[src/rtl/alu_share_arbiter_if.sv]
// alu_share_arbiter_if
// Purpose: bundles every channel of alu_share_arbiter except clk/rst.
//   request  : req_valid/req_ready (per requester) with packed req_a,
//              req_b, req_sel, req_cin payloads (requester i in slice i)
//   ALU bus  : registered operands alu_a/alu_b/alu_sel/alu_cin/alu_bin out,
//              combinational results alu_out1/alu_out2/alu_cout back
//   response : rsp_valid/rsp_ready with rsp_id, rsp_out1, rsp_out2,
//              rsp_cout, rsp_err
// Modports:
//   slave  - the arbiter side
//   master - the environment side (requesters, ALU, response consumer)
interface alu_share_arbiter_if #(
    parameter int W = 8
);
    logic [1:0]     req_valid;
    logic [1:0]     req_ready;
    logic [2*W-1:0] req_a;
    logic [2*W-1:0] req_b;
    logic [7:0]     req_sel;
    logic [1:0]     req_cin;

    logic [W-1:0]   alu_a;
    logic [W-1:0]   alu_b;
    logic [3:0]     alu_sel;
    logic           alu_cin;
    logic           alu_bin;
    logic [W-1:0]   alu_out1;
    logic [W-1:0]   alu_out2;
    logic           alu_cout;

    logic           rsp_valid;
    logic           rsp_ready;
    logic           rsp_id;
    logic [W-1:0]   rsp_out1;
    logic [W-1:0]   rsp_out2;
    logic           rsp_cout;
    logic           rsp_err;

    modport slave (
        input  req_valid, req_a, req_b, req_sel, req_cin,
        output req_ready,
        output alu_a, alu_b, alu_sel, alu_cin, alu_bin,
        input  alu_out1, alu_out2, alu_cout,
        output rsp_valid, rsp_id, rsp_out1, rsp_out2, rsp_cout, rsp_err,
        input  rsp_ready
    );

    modport master (
        output req_valid, req_a, req_b, req_sel, req_cin,
        input  req_ready,
        input  alu_a, alu_b, alu_sel, alu_cin, alu_bin,
        output alu_out1, alu_out2, alu_cout,
        input  rsp_valid, rsp_id, rsp_out1, rsp_out2, rsp_cout, rsp_err,
        output rsp_ready
    );
endinterface

[src/rtl/alu_share_arbiter.sv]
// alu_share_arbiter
// Purpose: shares one combinational 8-bit ALU between two requesters.
//   Round-robin grant in IDLE, operands registered toward the ALU, one
//   settle cycle (EXEC), then the masked ALU result is registered and
//   offered on a valid/ready response channel tagged with the requester ID.
// Ports:
//   clk          rising-edge clock
//   rst          synchronous, active-high reset
//   bus          alu_share_arbiter_if.slave (request, ALU and response channels)
//   stat_grant0  grants to requester 0        (ALU_ARB_STATS_EN only)
//   stat_grant1  grants to requester 1        (ALU_ARB_STATS_EN only)
//   stat_err     illegal-opcode responses     (ALU_ARB_STATS_EN only)
// Build option:
//   ALU_ARB_STATS_EN - adds the three saturating 16-bit statistics counters.
module alu_share_arbiter #(
    parameter int N_REQ = 2,
    parameter int W     = 8
) (
    input  logic               clk,
    input  logic               rst,
    alu_share_arbiter_if.slave bus
`ifdef ALU_ARB_STATS_EN
    ,
    output logic [15:0]        stat_grant0,
    output logic [15:0]        stat_grant1,
    output logic [15:0]        stat_err
`endif
);
    localparam int ID_W = (N_REQ > 1) ? $clog2(N_REQ) : 1;

    typedef enum logic [1:0] {
        IDLE = 2'd0,
        EXEC = 2'd1,
        RESP = 2'd2
    } state_t;

    state_t          r_state;
    state_t          w_state_nxt;

    logic [ID_W-1:0] r_rr;
    logic [ID_W-1:0] r_id;
    logic [ID_W-1:0] w_gnt_id;
    logic            w_gnt_any;
    logic [1:0]      w_req_ready;
    logic            w_accept;
    logic            w_rsp_valid;

    logic [W-1:0]    w_gnt_a;
    logic [W-1:0]    w_gnt_b;
    logic [3:0]      w_gnt_sel;
    logic            w_gnt_cin;

    logic [W-1:0]    r_alu_a;
    logic [W-1:0]    r_alu_b;
    logic [3:0]      r_alu_sel;
    logic            r_alu_cin;
    logic            r_alu_bin;

    logic [W-1:0]    r_rsp_out1;
    logic [W-1:0]    r_rsp_out2;
    logic            r_rsp_cout;
    logic            r_rsp_err;
    logic [2*W+1:0]  w_masked;

    // Keep only the ALU outputs that are meaningful for the opcode; the rest
    // of the ALU bus may carry stale or undefined values.
    function automatic logic [2*W+1:0] mask_result(
        input logic [3:0]   sel,
        input logic [W-1:0] out1,
        input logic [W-1:0] out2,
        input logic         cout
    );
        logic [W-1:0] m1;
        logic [W-1:0] m2;
        logic         mc;
        logic         me;
        m1 = '0;
        m2 = '0;
        mc = 1'b0;
        me = 1'b0;
        case (sel)
            4'd0, 4'd1: begin m1 = out1; mc = cout; end
            4'd2, 4'd5: begin m1 = out1; m2 = out2; end
            4'd3, 4'd4: m1 = out1;
            default:    me = 1'b1;
        endcase
        return {m1, m2, mc, me};
    endfunction

    // Arbitration: a lone requester wins outright; on contention rr_ptr decides.
    always_comb begin
        w_gnt_any = |bus.req_valid;
        w_gnt_id  = r_rr;
        if (bus.req_valid == 2'b01) begin
            w_gnt_id = '0;
        end else if (bus.req_valid == 2'b10) begin
            w_gnt_id = 1'b1;
        end
    end

    assign w_gnt_a   = bus.req_a[int'(w_gnt_id)*W +: W];
    assign w_gnt_b   = bus.req_b[int'(w_gnt_id)*W +: W];
    assign w_gnt_sel = bus.req_sel[int'(w_gnt_id)*4 +: 4];
    assign w_gnt_cin = bus.req_cin[w_gnt_id];

    // FSM: state register
    always_ff @(posedge clk) begin
        if (rst) begin
            r_state <= IDLE;
        end else begin
            r_state <= w_state_nxt;
        end
    end

    // FSM: next state
    always_comb begin
        w_state_nxt = r_state;
        case (r_state)
            IDLE:    if (w_accept) w_state_nxt = EXEC;
            EXEC:    w_state_nxt = RESP;
            RESP:    if (bus.rsp_ready) w_state_nxt = IDLE;
            default: w_state_nxt = IDLE;
        endcase
    end

    // FSM: outputs
    always_comb begin
        w_req_ready = '0;
        w_rsp_valid = (r_state == RESP);
        if (r_state == IDLE && w_gnt_any) begin
            w_req_ready[w_gnt_id] = 1'b1;
        end
    end

    assign w_accept  = |(bus.req_valid & w_req_ready);
    assign w_masked  = mask_result(r_alu_sel, bus.alu_out1, bus.alu_out2, bus.alu_cout);

    // Operand capture on accept, response capture at the end of EXEC.
    // Neither is touched otherwise, so the ALU inputs and the response hold.
    always_ff @(posedge clk) begin
        if (rst) begin
            r_rr       <= '0;
            r_id       <= '0;
            r_alu_a    <= '0;
            r_alu_b    <= '0;
            r_alu_sel  <= '0;
            r_alu_cin  <= 1'b0;
            r_alu_bin  <= 1'b0;
            r_rsp_out1 <= '0;
            r_rsp_out2 <= '0;
            r_rsp_cout <= 1'b0;
            r_rsp_err  <= 1'b0;
        end else begin
            if (w_accept) begin
                r_alu_a   <= w_gnt_a;
                r_alu_b   <= w_gnt_b;
                r_alu_sel <= w_gnt_sel;
                // req_cin doubles as borrow-in; route it only to the port the
                // opcode actually uses.
                r_alu_cin <= (w_gnt_sel == 4'd0) ? w_gnt_cin : 1'b0;
                r_alu_bin <= (w_gnt_sel == 4'd1) ? w_gnt_cin : 1'b0;
                r_id      <= w_gnt_id;
                r_rr      <= ~w_gnt_id;
            end
            if (r_state == EXEC) begin
                {r_rsp_out1, r_rsp_out2, r_rsp_cout, r_rsp_err} <= w_masked;
            end
        end
    end

    assign bus.req_ready = w_req_ready;
    assign bus.alu_a     = r_alu_a;
    assign bus.alu_b     = r_alu_b;
    assign bus.alu_sel   = r_alu_sel;
    assign bus.alu_cin   = r_alu_cin;
    assign bus.alu_bin   = r_alu_bin;
    assign bus.rsp_valid = w_rsp_valid;
    assign bus.rsp_id    = r_id;
    assign bus.rsp_out1  = r_rsp_out1;
    assign bus.rsp_out2  = r_rsp_out2;
    assign bus.rsp_cout  = r_rsp_cout;
    assign bus.rsp_err   = r_rsp_err;

`ifdef ALU_ARB_STATS_EN
    function automatic logic [15:0] sat_inc(input logic [15:0] cnt);
        return (cnt == 16'hFFFF) ? cnt : cnt + 16'd1;
    endfunction

    logic [15:0] r_stat_g0;
    logic [15:0] r_stat_g1;
    logic [15:0] r_stat_err;

    always_ff @(posedge clk) begin
        if (rst) begin
            r_stat_g0  <= '0;
            r_stat_g1  <= '0;
            r_stat_err <= '0;
        end else begin
            if (w_accept && w_gnt_id == '0) r_stat_g0 <= sat_inc(r_stat_g0);
            if (w_accept && w_gnt_id != '0) r_stat_g1 <= sat_inc(r_stat_g1);
            if (w_rsp_valid && bus.rsp_ready && r_rsp_err) r_stat_err <= sat_inc(r_stat_err);
        end
    end

    assign stat_grant0 = r_stat_g0;
    assign stat_grant1 = r_stat_g1;
    assign stat_err    = r_stat_err;
`endif
endmodule

[src/flat_wrapper.sv]
// flat-port wrapper written by rule: the top's interface ports become plain ports
module alu_share_arbiter_flat 
#(
    parameter int N_REQ = 2,
    parameter int W     = 8
)
  (clk, rst, bus_req_valid, bus_req_a, bus_req_b, bus_req_sel, bus_req_cin, bus_req_ready, bus_alu_a, bus_alu_b, bus_alu_sel, bus_alu_cin, bus_alu_bin, bus_alu_out1, bus_alu_out2, bus_alu_cout, bus_rsp_valid, bus_rsp_id, bus_rsp_out1, bus_rsp_out2, bus_rsp_cout, bus_rsp_err, bus_rsp_ready);
  alu_share_arbiter_if #(.W(W)) bus_i ();
  input  logic clk;
  input  logic rst;
  input wire logic [$bits(bus_i.req_valid)-1:0] bus_req_valid;
  input wire logic [$bits(bus_i.req_a)-1:0] bus_req_a;
  input wire logic [$bits(bus_i.req_b)-1:0] bus_req_b;
  input wire logic [$bits(bus_i.req_sel)-1:0] bus_req_sel;
  input wire logic [$bits(bus_i.req_cin)-1:0] bus_req_cin;
  output wire logic [$bits(bus_i.req_ready)-1:0] bus_req_ready;
  output wire logic [$bits(bus_i.alu_a)-1:0] bus_alu_a;
  output wire logic [$bits(bus_i.alu_b)-1:0] bus_alu_b;
  output wire logic [$bits(bus_i.alu_sel)-1:0] bus_alu_sel;
  output wire logic [$bits(bus_i.alu_cin)-1:0] bus_alu_cin;
  output wire logic [$bits(bus_i.alu_bin)-1:0] bus_alu_bin;
  input wire logic [$bits(bus_i.alu_out1)-1:0] bus_alu_out1;
  input wire logic [$bits(bus_i.alu_out2)-1:0] bus_alu_out2;
  input wire logic [$bits(bus_i.alu_cout)-1:0] bus_alu_cout;
  output wire logic [$bits(bus_i.rsp_valid)-1:0] bus_rsp_valid;
  output wire logic [$bits(bus_i.rsp_id)-1:0] bus_rsp_id;
  output wire logic [$bits(bus_i.rsp_out1)-1:0] bus_rsp_out1;
  output wire logic [$bits(bus_i.rsp_out2)-1:0] bus_rsp_out2;
  output wire logic [$bits(bus_i.rsp_cout)-1:0] bus_rsp_cout;
  output wire logic [$bits(bus_i.rsp_err)-1:0] bus_rsp_err;
  input wire logic [$bits(bus_i.rsp_ready)-1:0] bus_rsp_ready;
  assign bus_i.req_valid = bus_req_valid;
  assign bus_i.req_a = bus_req_a;
  assign bus_i.req_b = bus_req_b;
  assign bus_i.req_sel = bus_req_sel;
  assign bus_i.req_cin = bus_req_cin;
  assign bus_req_ready = bus_i.req_ready;
  assign bus_alu_a = bus_i.alu_a;
  assign bus_alu_b = bus_i.alu_b;
  assign bus_alu_sel = bus_i.alu_sel;
  assign bus_alu_cin = bus_i.alu_cin;
  assign bus_alu_bin = bus_i.alu_bin;
  assign bus_i.alu_out1 = bus_alu_out1;
  assign bus_i.alu_out2 = bus_alu_out2;
  assign bus_i.alu_cout = bus_alu_cout;
  assign bus_rsp_valid = bus_i.rsp_valid;
  assign bus_rsp_id = bus_i.rsp_id;
  assign bus_rsp_out1 = bus_i.rsp_out1;
  assign bus_rsp_out2 = bus_i.rsp_out2;
  assign bus_rsp_cout = bus_i.rsp_cout;
  assign bus_rsp_err = bus_i.rsp_err;
  assign bus_i.rsp_ready = bus_rsp_ready;
  alu_share_arbiter #(.N_REQ(N_REQ), .W(W)) u_core (.clk(clk), .rst(rst), .bus(bus_i));
endmodule
[config.mk]
export PLATFORM = asap7
export DESIGN_NAME = alu_share_arbiter_flat
export DESIGN_NICKNAME = d
export VERILOG_FILES = /design/src/rtl/alu_share_arbiter_if.sv /design/src/rtl/alu_share_arbiter.sv /design/src/flat_wrapper.sv
export SDC_FILE = /design/constraint.sdc
export NUM_CORES = 1
export LEC_CHECK = 0
export BUFFER_PORTS_ARGS = -buffer_cell BUFx2_ASAP7_75t_R
export CAP_MARGIN = 20
export CORE_MARGIN = 1.2
export CORE_UTILIZATION = 31
export CORNER = TC
export DETAILED_ROUTE_END_ITERATION = 10
export PLACE_DENSITY_LB_ADDON = 0.3
export SYNTH_ARGS = -nofsm -noshare
export SYNTH_HDL_FRONTEND = slang
export SYNTH_SLANG_ARGS = --single-unit
[constraint.sdc]
# times in ps, capacitances in fF
create_clock -name clk -period 245 [get_ports clk]
set_input_delay 36.75 -clock clk [delete_from_list [all_inputs] [get_ports clk]]
set_output_delay 36.75 -clock clk [all_outputs]
set_load 2 [all_outputs]
== Word level (Yosys, flattened, before mapping) ==
Index checks and enable logic that the tools add are counted.
Cells by class
  bitwise operators: 2
  $lt $le $gt $ge: 2
  muxes and demuxes: 16
  eq/ne operators: 12
  reductions and logical operators: 11
  shift-type cells: 3
Operators by type and width (number)
  $shiftx 16x5->8: 2
  $mux 8: 2
  $mux 1: 9
  $eq 4x1->1 const B: 2
  $eq 4x2->1 const B: 2
  $eq 4x3->1 const B: 2
  $logic_not 4->1: 2
  $reduce_or 2->1: 4
  $shiftx 8x4->4: 1
  $mux 2: 3
  $pmux 2 s3: 1
  $reduce_or 6->1: 1
  $eq 2x1->1 const B: 2
  $eq 2x2->1 const B: 2
  $ne 2x1->1 const B: 2
  $and 2x2->2: 1
  $logic_and 1x1->1: 2
  $logic_not 2->1: 1
  $lt 1x2->1 const B: 1
  $reduce_and 2->1: 1
  $demux 1 s1: 1
  $ge 1x1->1 const B: 1
  $not 1->1: 1
Word-level totals
  logic and storage cells: 58
  input port bits: 64
  flip-flop bits (word level): 44

== Depth between registers and ports, before layout ==
  depth after elaboration: 12
  gate-level depth with buffers: 7

== Least setup slack after synthesis ==
OpenSTA, ideal clock, no wires.
  path kind: input -> register
  from: input bus_req_valid[1]
  to: register u_core.r_alu_bin (netlist: u_core.bus.alu_bin)
  arrival time: 209.7 ps
  path buffers: 2
  setup slack: 14.9 ps
  data required time: 224.6 ps
  setup time: 20.4 ps
  stages: 7
  cell sequence: BUFx6f -> INVx3 -> MAJx2 -> BUFx6f -> AO211x2 -> AND5x1 -> AO32x2
On the way
  word-level cells in the longest chain between the ends: 10
  elaborated cells between the ends (all ways): 19
Ends and longest elaborated chain
  start: declaration: RTL line flat_wrapper.sv:11  | input wire logic [$bits(bus_i.req_valid)-1:0] bus_req_valid;
  $eq 2x2->1: RTL line alu_share_arbiter.sv:96  | end else if (bus.req_valid == 2'b10) begin
  $mux 1: RTL line alu_share_arbiter.sv:96
  $mux 1: RTL line alu_share_arbiter.sv:94  | if (bus.req_valid == 2'b01) begin
  $lt 1x2->1 (implied by the code) or $ge 1x1->1 (tied branches): RTL line alu_share_arbiter.sv:131  | w_req_ready[w_gnt_id] = 1'b1;
  $logic_and 1x1->1 (implied by the code): RTL line alu_share_arbiter.sv:131
  $mux 1 (implied by the code): RTL line alu_share_arbiter.sv:131
  $demux 1 s1: RTL line alu_share_arbiter.sv:131
  $mux 2: RTL line alu_share_arbiter.sv:130  | if (r_state == IDLE && w_gnt_any) begin
  $and 2x2->2: RTL line alu_share_arbiter.sv:135  | assign w_accept = |(bus.req_valid & w_req_ready);
  $reduce_or 2->1: RTL line alu_share_arbiter.sv:135
  end signal: assignment: RTL line alu_share_arbiter.sv:161  | r_alu_bin <= (w_gnt_sel == 4'd1) ? w_gnt_cin : 1'b0;
  end: declaration: RTL line alu_share_arbiter.sv:57  | logic r_alu_bin;
Parallel ways exist; a longest one is shown, timed or not. The select of a mux whose other input is x is not followed.
A chain may end at the register's enable or synchronous reset.

== Worst setup path after layout ==
  from: register u_core.r_state[1]
  to: output bus_req_ready[0]
On the way
  word-level cells in the longest chain between the ends: 3
Ends and longest elaborated chain
  start: declaration: RTL line alu_share_arbiter.sv:37  | state_t r_state;
  start signal: assignment: RTL line alu_share_arbiter.sv:111  | r_state <= w_state_nxt;
  $logic_not 2->1: RTL line alu_share_arbiter.sv:130
  $logic_and 1x1->1: RTL line alu_share_arbiter.sv:130
  $mux 2: RTL line alu_share_arbiter.sv:130
  end: declaration: RTL line flat_wrapper.sv:16  | output wire logic [$bits(bus_i.req_ready)-1:0] bus_req_ready;
Every way passes these cells.

==> results.json <==
{
  "outcome": "finished with violations",
  "violations": "negative setup slack",
  "fin_skew_ps": 4.69,
  "synth_xor_xnor_area_share": 0,
  "wirelength_um": 769,
  "avgSynthCellArea_um2": 0.121,
  "viasPerCell": 5.68,
  "endpoint_kind": "output port",
  "reg2reg_slack_ps": 4,
  "cp.arrival_ps": 215,
  "worstRegToRegCells": 6,
  "yosys_warnings": 1,
  "drive_gt1_frac": 0.618,
  "dpl_cell_area_um2": 42.0,
  "fp-row-count": 37,
  "die_h_um": 12.6,
  "cts.sinks": 44,
  "nets": 453,
  "grt.overflow.total": 0,
  "fin_area_um2": 44.2,
  "grt_pass1_vias": 2632,
  "final_core_util": 0.438,
  "yosysSeqAreaShare": 0.399,
  "cts_tree": "done",
  "hp-start": "bus_alu_out2[3]",
  "whs_ps": 8.97,
  "clock.fmax_mhz": 3980,
  "p_leak_nw": 40.0,
  "p_per_area_mw_per_mm2": 12100,
  "timing.rr.end": "u_core.bus.alu_b[1]",
  "die_area_um2": 158,
  "synthCells": 266,
  "clk_latency_ps": 55,
  "via_count": 2636,
  "wl_per_cell_um": 1.66,
  "clkTransAtPathRegs_ps": 41,
  "grt_pass1_wl_um": 1200,
  "insertedDiodeCount": 0,
  "vdd_drop_max_uv": 2950,
  "setup_violations": 2,
  "tightest_slew_ps": 91.1,
  "initial_utilization": 0.318,
  "timing.rr.start": "u_core.r_rr",
  "gp_congestion": 0.548,
  "crit_chain": "AND2x2, OA21x2, AND2x4, BUFx6f",
  "grt_max_degree": 25,
  "fin_cells": 464,
  "fill_cells": 568,
  "port_buffers": 107,
  "power.total_mw": 0.536,
  "synth_compound_area_frac": 0.212,
  "setup-tns-final_ps": -10.5,
  "dp.cells": 444,
  "syn2layout_area_growth_pct": 37.5,
  "syn-num-nets": 330,
  "synth-seq-cells": 44,
  "hold_class": "input pin to register",
  "synth_comb_area_leader": "simple AND/OR/NAND/NOR gates",
  "die_w_um": 12.6,
  "dr.pass1.iters": 3,
  "min_path_cells": 3,
  "timing.final.crit_share": 1.03,
  "maxCapViolations": 0,
  "critPathKind": "register to output port",
  "dp_hpwl_um": 609,
  "yosys.area_share.adder": 0.00817,
  "critPathMaxStageDelay_ps": 62,
  "worstPathRequired_ps": 208,
  "cts_buffer_depth": 2,
  "cts-buffers-inserted": 5,
  "drtIter0Drc": 46,
  "final_common_cell": "BUFx2",
  "hold_viol_final": 0,
  "final_cell_mix": "BUFx2 (112), AND2x2 (53), INVx1 (50)",
  "relSlewSlack": 0.715,
  "synth_simple_gate_area_frac": 0.271,
  "slew_violations": 0,
  "synth_area_um2": 32.1,
  "holdPathEnd": "u_core.bus.rsp_out2[3]",
  "cts-root-buf": "BUFx2",
  "synthDistinctLibCells": 26,
  "cts.htree.levels": 2,
  "setup_ws_ps": -6.33,
  "ant_nets": 0,
  "post-place-ws_ps": 8.06,
  "core_region_area_um2": 101,
  "grt_setup_unrepaired": "true",
  "ios": 108,
  "crit_fanout": 4,
  "cp_slowest_cell": "DFFHQNx1",
  "period_minus_slack_ps": 251,
  "gr-usage-all-layers": 0.0579,
  "drc": 0,
  "worstSetupStartpointType": "register"
}
## final cells by class
class,instances,area (um^2),area share
multi-input combinational,155,16.0,0.363
clock buffer,7,0.598,0.0135
sequential,44,12.8,0.290
timing repair buffer,130,10.1,0.229
inverter,53,2.38,0.0538
tap,74,2.16,0.0488
clock inverter,1,0.0729,0.00165
## Yosys cell counts
cell type	instances	area (um^2)
INVx1	51	2.23
OAI21x1	1	0.117
BUFx6f	2	0.292
AO32x2	2	0.262
AO211x2	3	0.700
AOI211x1	2	0.350
OA21x2	10	1.02
AND4x1	1	0.102
INVx3	1	0.0729
AND5x1	1	0.117
AO21x1	3	0.262
OA211x2	25	2.92
AO22x1	8	1.05
AND2x2	55	4.81
MAJx2	2	0.262
BUFx3	1	0.0875
NOR2x1	2	0.175
INVx2	1	0.0583
OR3x1	17	1.49
NOR3x1	1	0.160
AND3x1	13	1.14
AOI21x1	1	0.117
NAND2x1	6	0.525
DFFHQNx1	44	12.8
BUFx2	11	0.802
OR2x2	2	0.175
## worst max-delay path by stage
stage,start,to,slack (ps),cells after the start
3_5_place_dp,bus_req_valid[1],u_core.bus.alu_b[6],8,7
2_1_floorplan,bus_req_valid[1],u_core.bus.alu_bin,15,7
4_1_cts,u_core.r_rr,bus_req_ready[1],-21,5
5_1_grt,u_core.r_state[1],bus_req_ready[0],-16,4
6_report,u_core.r_state[1],bus_req_ready[0],-6,4
3_3_place_gp,bus_req_valid[1],u_core.bus.alu_b[0],11,7
## registers in the layout, indices dropped and copies added (netlist names)
signal / count
u_core.bus.alu_a: 8
u_core.bus.alu_b: 8
u_core.bus.rsp_out1: 8
u_core.bus.rsp_out2: 8
u_core.bus.alu_sel: 4
u_core.r_state: 2
u_core.bus.alu_bin: 1
u_core.bus.alu_cin: 1
u_core.bus.rsp_cout: 1
u_core.bus.rsp_err: 1
u_core.bus.rsp_id: 1
u_core.r_rr: 1
## worst max-delay path, delay by kind of cell, from the launching register on
| family | cells | cell delay (ps) |
|---|---|---|
| flip-flops | 1 | 62 |
| AND/OR/NAND/NOR | 2 | 49 |
| AO/OA/AOI/OAI | 1 | 29 |
| buffers and inverters | 1 | 17 |
## report_power, final
| part | internal, mW | switching, mW | total, mW |
|---|---|---|---|
| Combinational | 0.0993 | 0.0818 | 0.181 |
| Clock | 0.0374 | 0.0703 | 0.108 |
| Sequential | 0.239 | 0.00822 | 0.247 |
## layer usage
metal  vias up  wire length [um]  GRT usage
M7           -                 0          0
M6           0                 0          0
M5           0                68     0.0364
M4          77                54     0.0189
M3         147               342      0.112
M2        1301               304      0.117
M1        1111                 -          -
## cell families after synthesis
kind of cell               after synthesis
AOI/OAI and AO/OA                       55
buffers and inverters                   67
DFF                                     44
and+or+nand+nor                         98
adders and majority gates                2
## timing repair
item | 4_1_cts | 5_1_grt
resized for setup | 8 | 4
pin swaps | 2 | 4
endpoints found under the setup margin | 2 | 17
hold buffers | 2 | 0
setup buffers | 5 | 7
endpoints found under the hold margin | 3 | 0
(Power assumes the default switching activity.)
